==> src/rtl/sfifo_uart_tx_pkg.sv <==
// Shared constants for the FIFO-fed UART transmitter: FSM encoding, byte width
// and frame-length helper.
package sfifo_uart_tx_pkg;

  localparam int DATA_W          = 8;
  localparam int FRAME_BITS_BASE = 10;

  localparam logic [2:0] ST_IDLE   = 3'd0;
  localparam logic [2:0] ST_FETCH  = 3'd1;
  localparam logic [2:0] ST_START  = 3'd2;
  localparam logic [2:0] ST_DATA   = 3'd3;
  localparam logic [2:0] ST_PARITY = 3'd4;
  localparam logic [2:0] ST_STOP   = 3'd5;

  // Serial bits per frame: start + 8 data + optional parity + stop.
  function automatic int frame_bits(input int parity_en);
    return FRAME_BITS_BASE + ((parity_en != 0) ? 1 : 0);
  endfunction

endpackage

==> src/rtl/sfifo_bit_timer.sv <==
// Bit-period timer: counts 0..CLKS_PER_BIT-1 and ticks on the terminal count.
// clear restarts the period at zero.
module sfifo_bit_timer #(
  parameter int CLKS_PER_BIT = 16
) (
  input  logic clk,
  input  logic rst,
  input  logic clear,
  output logic tick
);

  localparam int             CW   = (CLKS_PER_BIT > 1) ? $clog2(CLKS_PER_BIT) : 1;
  localparam logic [CW-1:0]  LAST = CW'(CLKS_PER_BIT - 1);

  logic [CW-1:0] count;

  assign tick = (count == LAST);

  always_ff @(posedge clk or negedge rst) begin
    if (!rst) begin
      count <= '0;
    end else if (clear || tick) begin
      count <= '0;
    end else begin
      count <= count + CW'(1);
    end
  end

endmodule

==> src/rtl/sfifo_uart_tx.sv <==
// UART transmitter draining a synchronous byte FIFO: one pop per frame,
// start + 8 data bits LSB-first + optional parity + one stop bit.
module sfifo_uart_tx
  import sfifo_uart_tx_pkg::*;
#(
  parameter int CLKS_PER_BIT = 16,
  parameter int PARITY_EN    = 0,
  parameter int PARITY_ODD   = 0
) (
  input  logic              clk,
  input  logic              rst,
  input  logic              tx_en,
  input  logic              fifo_empty,
  input  logic [DATA_W-1:0] fifo_data,
  output logic              fifo_rd_en,
  output logic              tx,
  output logic              busy
);

  localparam logic [2:0] LAST_BIT = 3'(DATA_W - 1);
  localparam logic       ODD      = (PARITY_ODD != 0);

  logic [2:0]        state;
  logic [DATA_W-1:0] shift;
  logic [2:0]        bit_idx;
  logic              parity;
  logic              armed;
  logic              tick;
  logic              timer_clear;

  // FIFO read handshake: a pop happens on the rising edge where fifo_rd_en=1;
  // fifo_rd_en is only raised in IDLE with fifo_empty=0 and tx_en=1, and the
  // popped byte is taken from fifo_data one cycle later (FETCH).
  // armed keeps the pop request low while reset is applied.
  assign fifo_rd_en  = armed && (state == ST_IDLE) && tx_en && !fifo_empty;
  assign busy        = (state != ST_IDLE);
  assign timer_clear = (state == ST_FETCH);

  sfifo_bit_timer #(
    .CLKS_PER_BIT (CLKS_PER_BIT)
  ) u_timer (
    .clk   (clk),
    .rst   (rst),
    .clear (timer_clear),
    .tick  (tick)
  );

  always_ff @(posedge clk or negedge rst) begin
    if (!rst) begin
      armed <= 1'b0;
    end else begin
      armed <= 1'b1;
    end
  end

  always_ff @(posedge clk or negedge rst) begin
    if (!rst) begin
      state   <= ST_IDLE;
      tx      <= 1'b1;
      shift   <= '0;
      bit_idx <= '0;
      parity  <= 1'b0;
    end else begin
      case (state)
        ST_IDLE: begin
          if (fifo_rd_en) state <= ST_FETCH;
        end
        ST_FETCH: begin
          shift  <= fifo_data;
          parity <= (^fifo_data) ^ ODD;
          tx     <= 1'b0;
          state  <= ST_START;
        end
        ST_START: begin
          if (tick) begin
            tx      <= shift[0];
            bit_idx <= '0;
            state   <= ST_DATA;
          end
        end
        ST_DATA: begin
          if (tick) begin
            shift   <= {1'b0, shift[DATA_W-1:1]};
            bit_idx <= bit_idx + 3'd1;
            if (bit_idx == LAST_BIT) begin
              if (PARITY_EN != 0) begin
                tx    <= parity;
                state <= ST_PARITY;
              end else begin
                tx    <= 1'b1;
                state <= ST_STOP;
              end
            end else begin
              tx <= shift[1];
            end
          end
        end
        ST_PARITY: begin
          if (tick) begin
            tx    <= 1'b1;
            state <= ST_STOP;
          end
        end
        ST_STOP: begin
          if (tick) state <= ST_IDLE;
        end
        default: begin
          state <= ST_IDLE;
          tx    <= 1'b1;
        end
      endcase
    end
  end

endmodule

==> config.mk <==
export PLATFORM = asap7
export DESIGN_NAME = sfifo_uart_tx
export DESIGN_NICKNAME = d
export VERILOG_FILES = /design/src/rtl/sfifo_uart_tx_pkg.sv /design/src/rtl/sfifo_bit_timer.sv /design/src/rtl/sfifo_uart_tx.sv
export SDC_FILE = /design/constraint.sdc
export NUM_CORES = 1
export LEC_CHECK = 0
export BUFFER_PORTS_ARGS = -buffer_cell BUFx2_ASAP7_75t_R
export CELL_PAD_IN_SITES_DETAIL_PLACEMENT = 1
export CELL_PAD_IN_SITES_GLOBAL_PLACEMENT = 2
export CORE_ASPECT_RATIO = 2
export CORE_MARGIN = 1.2
export CORE_UTILIZATION = 39
export CORNER = WC
export DETAILED_ROUTE_END_ITERATION = 8
export HOLD_SLACK_MARGIN = 3.0
export PLACE_DENSITY = 0.8
export SETUP_SLACK_MARGIN = 40.0
export SLEW_MARGIN = 30
export SYNTH_ARGS = -nofsm -noshare
export SYNTH_HDL_FRONTEND = slang
export SYNTH_SLANG_ARGS = --single-unit
==> constraint.sdc <==
# times in ps, capacitances in fF
create_clock -name clk -period 450 [get_ports clk]
set_clock_uncertainty 15 [all_clocks]
set_input_delay 90 -clock clk [delete_from_list [all_inputs] [get_ports clk]]
set_output_delay 90 -clock clk [all_outputs]
set_load 2 [all_outputs]
==> flow_summary_export.csv, run 1 <==
group,metric,value,unit
status,outcome,"finished clean",
finish,layout-drive-gt1-share,0.372,
timing,finalWorstSetupSlack,22.7,ps
detailed_routing,m4WireLength,19,microns
timing,tightest_slew,140,ps
timing,slew_viol_final,0,
critical_path,crit_fanout,2,
detailed_routing,vias,1233,
timing,relSlewSlack,0.564,
clocking,hold_buffers,0,
floorplan,die-height,11.7,microns
synth,asyncSetResetFlopFracSynth,1.00,
detailed_routing,firstDrtPassIters,2,
grt,track_usage,0.0569,
critical_path,end_kind,"output pin",
detailed_routing,drtAntennaViolNets,0,
finish,utilization,0.530,
clocking,clkTransAtPathRegs,56,ps
detailed_routing,drc,0,
detailed_routing,viasPerCell,5.36,
critical_path,cpMaxStageDelayCell,"DFFASRHQNx1",
floorplan,io_pins,15,
floorplan,die-area,82.3,sq um
clocking,clock-sinks,20,
clocking,clk_latency,70,ps
synth,syn_area_per_cell,0.146,sq um
critical_path,critPathCapture,"fifo_rd_en",
finish,layout.nets,177,
clocking,clockBufferDepth,2,
critical_path,reg2regPathDepth,5,
critical_path,cp-startpoint,"state[1]",
power,p_total,214,uW
critical_path,max_stage_delay,103,ps
detailed_routing,routed_wl,356,microns
synth,ys_seq_area_frac,0.451,
placement,dpl.hpwl,260,microns
finish,syn2layout_area_growth,28.9,%
floorplan,fp-row-count,33,
floorplan,initial_core_util,0.411,
grt,first_global_vias,1268,
critical_path,path_delay_family,"flip-flops",
timing,hold_viol,0,
grt,grt_overflow,0,
timing,fin_hold_ws,15.7,ps
synth,syn_area,16.8,sq um
synth,yosysWarnings,1,
detailed_routing,drtIter0Drc,22,
placement,place.gp.congestion,0.462,
timing,fin_tns_setup,0,ps
detailed_routing,wl_m3,207,microns
grt,grt_pass1_wl,600,microns
critical_path,r2r-start,"u_timer.count[0]",
critical_path,reg2reg_slack,49,ps
finish,diodes,0,
critical_path,crit_chain,"BUFx6f, AND3x1, AND3x1, BUFx3",
floorplan,fp.dieW,7.04,microns
timing,fmax,2340,MHz
critical_path,path_class,"reg2out",
power,p_per_area,9860,mW/mm^2
clocking,cts_htree_levels,1,
critical_path,path_depth,4,
timing,period_needed,427,ps
clocking,cts_buffers,3,
critical_path,reg2reg_to,"bit_idx[1]",
run,cap_violations,0,
critical_path,worst-path-buf-inv,2,
detailed_routing,routed.top_layer,"M5",
placement,port_buffers,14,
placement,post-place-ws,37.4,ps
power,leakagePower,216,nW
critical_path,crit_arrival,322,ps
grt,grt_start_max_net_pins,21,
synth,ys_ff_latch,20,
timing,rsz0062_at_grt,"yes",
power,ir_worst_vdd,2.98,mV
detailed_routing,wirelength_m2,114,microns
clocking,tritoncts,"done",
clocking,cts_root_buffer,"BUFx2",
hold_path,hp-class,"in2async",
timing,period_share,0.950,
timing,finalSetupViolCount,0,
synth,synth_cell_types,29,
critical_path,cp.required,345,ps
detailed_routing,wl_per_cell,1.55,microns
finish,final_common_cell,"BUFx2",
critical_path,cp_common_cell,"AND3x1",
synth,ys.flop_type,"DFFASRHQNx1",
synth,syn-instance-count,115,
finish,mostFrequentLayoutCells,"BUFx2, TIEHIx1, DFFASRHQNx1",
critical_path,start_kind,"flip-flop",
floorplan,core-area,40.9,sq um
-- registers in the layout (all words and copies together), names as in the netlist --
name and count:
state 3, bit_idx 3, u_timer.count 4, armed 1
tx 1, shift 8
-- Yosys cell counts (2+ instances only) --
cell type	count	area [sq um]
BUFx6f	2	0.292
NAND2x1	5	0.437
BUFx2	3	0.219
OA211x2	10	1.17
OAI21x1	3	0.350
AND2x2	3	0.262
AND3x1	8	0.700
OR3x1	7	0.612
AOI21x1	9	1.05
DFFASRHQNx1	20	7.58
OR4x2	2	0.233
OR4x1	9	0.919
AO21x1	2	0.175
INVx1	16	0.700
BUFx8	2	0.350
-- how the worst min path moves through the flow --
stage / depth (start not counted) / slack [ps] / from / to
after floorplan: 0 / 32 / rst / tx
after global placement: 1 / 67 / shift[0] / shift[0]
after CTS: 1 / 16 / rst / state[1]
after detailed placement: 1 / 68 / shift[7] / shift[7]
final: 1 / 16 / rst / shift[4]
after global routing: 1 / 17 / rst / u_timer.count[3]
-- worst reg2reg max path: cells and delay by family (launching register included) --
| kind | cells | stage delay (ps) |
|---|---|---|
| AND/OR/NAND/NOR | 3 | 193 |
| flip-flops | 1 | 106 |
| buffers and inverters | 1 | 41 |
| AO/OA/AOI/OAI | 1 | 15 |
-- power by group --
part / leakage (nW) / switching (mW) / internal [mW]
Clock: 6.13 / 0.0129 / 0.0112
Combinational: 158 / 0.0513 / 0.0589
Sequential: 51.9 / 0.0133 / 0.0659
Total: 216 / 0.0775 / 0.136
-- cell families after synthesis --
family,Yosys count,synth area share
compound gates,28,0.194
xor+xnor,2,0.0191
buf+inv,25,0.103
flops,20,0.451
other cells,1,0.00260
simple gates,39,0.231
-- through the flow --
stage	instance area (sq um)	cells
2_1_floorplan	17.7	135
6_report	21.7	230
3_3_place_gp	20.5	216
5_1_grt	21.7	230
4_1_cts	21.4	227
3_5_place_dp	20.5	216
-- per-layer routing --
layer / vias to the layer above / GRT usage
M3: 54 / 0.135
M7: - / 0
M4: 11 / 0.0126
M2: 690 / 0.104
M1: 478 / -
M5: 0 / 0.0199
M6: 0 / 0
-- repair_timing --
item,4_1_cts,5_1_grt
gates resized for setup,3,1
pin swaps,3,4
setup buffers,7,3
endpoints found under the setup margin,8,10
hold endpoints to repair,0,0
-- layout make-up --
type,count,area [sq um]
clock buffers,4,0.394
fillers,301,19.2
inverters,17,0.773
multi-input cells,69,7.46
flip-flops and latches,20,7.58
well taps,66,1.92
tie cells,21,0.919
repair buffers,33,2.62
(Power assumes the default switching activity.)
==> inputs of run 2 (changes only) <==
Settings changed: CAP_MARGIN from default to 20, MAX_ROUTING_LAYER from default to M5, REMOVE_ABC_BUFFERS from default to 1.
==> run 2 against run 1 <==
Against the previous run:
- hold slack lost 1.6 ps
- sequential share of layout area rose by 0.60 points
- first-iteration DRC count shrank 55%
- power fell by 2.9%
- largest power group unchanged
==> flow_summary_export.csv, run 2 (synthesis gave the netlist of run 1 again) <==
group,metric,value,unit
status,outcome,"finished clean",
floorplan,fp-row-count,33,
critical_path,reg2reg_to,"shift[1]",
clocking,hold_buffers,0,
hold_path,hp-class,"in2async",
critical_path,crit_fanout,2,
floorplan,die-area,82.3,sq um
critical_path,path_class,"reg2out",
timing,rsz0062_at_grt,"yes",
finish,layout-drive-gt1-share,0.363,
detailed_routing,viasPerCell,5.17,
detailed_routing,routed_wl,340,microns
timing,fmax,2300,MHz
finish,layout.nets,173,
timing,period_share,0.966,
clocking,clockBufferDepth,2,
floorplan,core-area,40.9,sq um
detailed_routing,vias,1169,
grt,first_global_vias,1230,
finish,final_common_cell,"BUFx2",
clocking,cts_htree_levels,1,
floorplan,initial_core_util,0.411,
run,cap_violations,0,
power,ir_worst_vdd,2.67,mV
power,leakagePower,207,nW
finish,diodes,0,
critical_path,reg2regPathDepth,4,
clocking,clock-sinks,20,
detailed_routing,drc,0,
power,p_per_area,9730,mW/mm^2
timing,period_needed,435,ps
finish,mostFrequentLayoutCells,"BUFx2, TIEHIx1, DFFASRHQNx1",
detailed_routing,drtIter0Drc,10,
clocking,cts_buffers,3,
grt,track_usage,0.0694,
timing,finalSetupViolCount,0,
critical_path,cp.required,345,ps
finish,utilization,0.521,
critical_path,r2r-start,"u_timer.count[3]",
detailed_routing,firstDrtPassIters,2,
critical_path,crit_arrival,330,ps
floorplan,die-height,11.7,microns
grt,grt_start_max_net_pins,21,
clocking,clkTransAtPathRegs,57,ps
placement,dpl.hpwl,258,microns
finish,syn2layout_area_growth,26.7,%
floorplan,io_pins,15,
finish,largest-register,"shift",
critical_path,start_kind,"flip-flop",
clocking,clk_latency,70,ps
critical_path,end_kind,"output pin",
grt,grt_pass1_wl,563,microns
timing,tightest_slew,138,ps
clocking,tritoncts,"done",
timing,relSlewSlack,0.567,
placement,port_buffers,14,
clocking,cts_root_buffer,"BUFx2",
timing,fin_tns_setup,0,ps
finish,largest_register_ffs,8,
placement,place.gp.congestion,0.498,
floorplan,fp.dieW,7.04,microns
critical_path,reg2reg_slack,53,ps
detailed_routing,wl_per_cell,1.50,microns
detailed_routing,drtAntennaViolNets,0,
grt,grt_overflow,0,
timing,slew_viol_final,0,
finish,largestRegisters,"shift (8), u_timer.count (4)",
timing,hold_viol,0,
## run 2: cell count changes in the layout (fill, tap and decap cells not counted)
cell | before | now
AO21x1 | 2 | 1
BUFx2 | 29 | 27
AO21x2 | 1 | 2
BUFx3 | 5 | 4
BUFx6f | 2 | 1
## run 2: worst max path at each step
stage / from / to / cells past startpoint
after floorplan: state[0] / tx / 4
after global placement: u_timer.count[3] / shift[1] / 4
after detailed placement: u_timer.count[3] / state[2] / 4
after CTS: state[2] / fifo_rd_en / 4
after global routing: state[2] / fifo_rd_en / 4
final: state[2] / fifo_rd_en / 4
## run 2: what timing repair did
| item | 4_1_cts | 5_1_grt |
|---|---|---|
| pin swaps | 1 | 3 |
| setup buffers | 2 | 3 |
| endpoints found under the setup margin | 2 | 11 |
| gates resized for setup | 2 | 5 |
## run 2: report_power, final
part | switching [mW] | leakage [nW] | internal [mW] | total (mW)
Combinational | 0.0483 | 148 | 0.0550 | 0.103
Clock | 0.0126 | 6.13 | 0.0112 | 0.0239
Sequential | 0.0142 | 51.9 | 0.0660 | 0.0802
## run 2: critical path, cell delays in order (launching register included)
cell and delay (ps):
DFFASRHQNx1 106, BUFx3 37, AND3x1 40, AND3x1 44, BUFx3 31
## run 2: cell type report
type,instances,area [sq um]
fillers,291,19.6
flip-flops and latches,20,7.58
multi-input cells,69,7.48
repair buffers,29,2.25
well taps,66,1.92
tie cells,21,0.919
inverters,17,0.773
clock buffers,4,0.394
## run 2: per-layer routing
metal,vias to the layer above,wire [microns],part of all wire,GRT usage
M1,470,-,-,-
M2,654,111,0.33,0.0927
M3,32,201,0.59,0.125
M4,13,11,0.032,0.0116
M5,0,16,0.047,0.0259
M6,0,0,0,-
M7,-,0,0,-
## run 2: through the flow
| stage | instance area (sq um) | total power, mW | worst slack [ps] | hold slack (ps) | instances |
|---|---|---|---|---|---|
| finish | 21.3 | 0.207 | 15.4 | 14.2 | 226 |
| global route | 21.3 | 0.217 | -4.97 | 12.8 | 226 |
| CTS | 21.0 | 0.206 | 12.1 | 15.6 | 223 |
| detailed placement | 20.4 | 0.182 | 54.9 | 68.8 | 217 |
| global placement | 20.4 | 0.180 | 63.0 | 66.9 | 217 |
| floorplan | 16.7 | 0.161 | 24.1 | 32.2 | 127 |
==> inputs of run 3 (changes only) <==
Settings changed: ABC_AREA from default to 1, BUFFER_PORTS_ARGS -buffer_cell BUFx2_ASAP7_75t_R to -buffer_cell BUFx4_ASAP7_75t_R, CTS_CLUSTER_DIAMETER from default to 25.
==> run 3 against run 2 <==
Against the previous run:
- register-to-register slack about the same
- critical path type unchanged
- non-clock buffer count decreased by 6
- cell count rose by 9.3%
- sequential power shrank 7.6%
- combinational power is 35% higher
- first-iteration DRC count fell by 10%
- via count is 3.2% higher
==> flow_summary_export.csv, run 3 <==
group,metric,value,unit
synth,synthMostInstantiatedCell,"DFFASRHQNx1",
finish,largest-register,"shift",
detailed_routing,drtAntennaViolNets,0,
power,p_total,230,uW
timing,fmax,2420,MHz
clocking,clk_latency,69,ps
floorplan,core-area,45.4,sq um
synth,synth_cell_types,21,
critical_path,start_kind,"flip-flop",
critical_path,cpMaxStageDelayCell,"DFFASRHQNx1",
critical_path,reg2regPathDepth,7,
floorplan,io_pins,15,
power,leakagePower,204,nW
floorplan,fp-row-count,35,
synth,asyncSetResetFlopFracSynth,1.00,
clocking,clkTransAtPathRegs,51,ps
finish,stdcell_count,247,
synth,syn_area,18.6,sq um
critical_path,reg2reg_to,"shift[3]",
clocking,cts_htree_levels,1,
detailed_routing,drc,0,
synth,synth_top_area_frac,0.408,
synth,ys_ff_latch,20,
floorplan,fp.dieW,7.28,microns
detailed_routing,viasPerCell,4.88,
clocking,cts_buffers,3,
synth,syn_area_per_cell,0.139,sq um
detailed_routing,firstDrtPassIters,3,
detailed_routing,wl_per_cell,1.38,microns
power,p_per_area,9930,mW/mm^2
critical_path,r2r-start,"state[0]",
grt,grt_pass1_wl,568,microns
placement,placed_area,22.2,sq um
power,ir_worst_vdd,3.14,mV
grt,grt_overflow,0,
critical_path,max_stage_delay,107,ps
floorplan,die-area,88.6,sq um
synth,ys_seq_area_frac,0.408,
grt,grt_start_max_net_pins,21,
finish,fillers,340,
timing,relSlewSlack,0.747,
finish,largest_register_ffs,8,
clocking,clock-sinks,20,
detailed_routing,wl_m3,199,microns
detailed_routing,m4WireLength,9,microns
clocking,clockBufferDepth,2,
synth,yosys.area.top_type,"DFFASRHQNx1",
placement,dp_cells,235,
floorplan,die-height,12.2,microns
critical_path,end_kind,"output pin",
run,cap_violations,0,
finish,mostFrequentLayoutCells,"TIEHIx1, DFFASRHQNx1, NOR2x1",
finish,syn2layout_area_growth,24.6,%
critical_path,crit_chain,"NAND2x1, NOR2x1, INVx1, NOR2x1, BUFx6f",
finish,final_common_cell,"TIEHIx1",
placement,dpl.hpwl,262,microns
critical_path,cp.required,345,ps
timing,fin_tns_setup,0,ps
synth,synth_area_leaders,"DFFASRHQNx1, OAI21x1, NOR2x1, NAND2x1, NAND2x2",
clocking,tritoncts,"done",
detailed_routing,vias,1206,
finish,diodes,0,
timing,hold_viol,0,
grt,first_global_vias,1270,
critical_path,reg2reg_slack,54,ps
placement,port_buffers,14,
status,outcome,"finished clean",
finish,seq_area,7.58,sq um
synth,synth_common_cells,"DFFASRHQNx1, NOR2x1, INVx1, NAND2x1, OAI21x1",
clocking,cts_root_buffer,"BUFx2",
detailed_routing,drtIter0Drc,9,
finish,layout-drive-gt1-share,0.288,
critical_path,crit_arrival,308,ps
timing,period_needed,413,ps
synth,yosysWarnings,1,
synth,syn-instance-count,134,
timing,period_share,0.917,
critical_path,path_class,"reg2out",
finish,largestRegisters,"shift (8), u_timer.count (4)",
detailed_routing,routed_wl,340,microns
timing,tightest_slew,80.9,ps
floorplan,initial_core_util,0.410,
critical_path,crit_fanout,2,
placement,place.gp.congestion,0.525,
timing,rsz0062_at_grt,"yes",
finish,postLayoutCellArea,23.2,sq um
hold_path,hp-class,"in2async",
timing,finalSetupViolCount,0,
timing,slew_viol_final,0,
finish,layout.nets,191,
grt,track_usage,0.0659,
finish,multiInputGateArea,9.26,sq um
finish,utilization,0.510,
detailed_routing,wirelength_m2,116,microns
synth,ys.flop_type,"DFFASRHQNx1",
critical_path,cp_common_cell,"NOR2x1",
[run 3: cell types whose count changed in the layout (fill, tap and decap cells not counted), moves of 9 or more]
cell,before,now
AO21x1,1,10
BUFx2,27,11
BUFx4,0,13
NAND2x1,5,16
NOR2x1,1,18
OA211x2,10,0
OAI21x1,3,15
OR4x1,9,0
[run 3: what timing repair did]
item | CTS | global route
gates resized for setup | 2 | 3
pin swaps | 2 | 3
cloned | 0 | 1
setup endpoints to repair | 2 | 13
setup buffers | 4 | 3
hold endpoints to repair | 0 | 6
hold buffers | 0 | 1
[run 3: layout make-up]
cell class	count	share of cell area
Multi-Input combinational cell	90	0.399
Sequential cell	20	0.327
Timing Repair Buffer	23	0.0937
Tap cell	70	0.0881
Inverter	20	0.0428
Tie cell	21	0.0396
Clock buffer	3	0.00943
[run 3: report_power, final]
group          switching, mW  internal (mW)  total [mW]
Combinational         0.0802         0.0582       0.139
Sequential            0.0116         0.0625      0.0741
Clock                 0.0122        0.00541      0.0176
[run 3: metrics by stage]
step / setup WS [ps] / hold WS, ps
2_1_floorplan: 15.0 / 32.2
3_3_place_gp: 50.2 / 82.9
3_5_place_dp: 42.8 / 86.7
4_1_cts: 30.9 / 4.17
5_1_grt: 23.9 / 24.1
6_report: 37.3 / 29.2
[run 3: worst max path at each step]
stage,cells after the start,slack [ps],to,from
2_1_floorplan,5,15,shift[0],state[0]
3_5_place_dp,5,43,state[2],state[2]
5_1_grt,5,24,fifo_rd_en,state[0]
4_1_cts,5,31,fifo_rd_en,state[0]
6_report,5,37,fifo_rd_en,state[1]
3_3_place_gp,5,50,fifo_rd_en,state[1]
[run 3: critical path: cells and delay by family, from the launching register on]
family	cells	cell delay (ps)
simple gates	3	80
flops	1	107
buf+inv	2	52
[run 3: cell families (layout without fill, tap and decap cells)]
| kind of cell | count (synthesis) | in the layout | share of synthesized area |
|---|---|---|---|
| AOI/OAI and AO/OA | 37 | 37 | 0.212 |
| xor gates and xnor gates | 1 | 1 | 0.00862 |
| buffers and inverters | 24 | 46 | 0.0972 |
| DFF | 20 | 20 | 0.408 |
| other | 1 | 21 | 0.00235 |
| and+or+nand+nor | 51 | 52 | 0.272 |
[run 3: metal layers]
metal,share of wire,track usage
M5,0.041,0.0216
M2,0.34,0.0980
M3,0.59,0.114
M7,0,-
M4,0.026,0.00875
M6,0,-
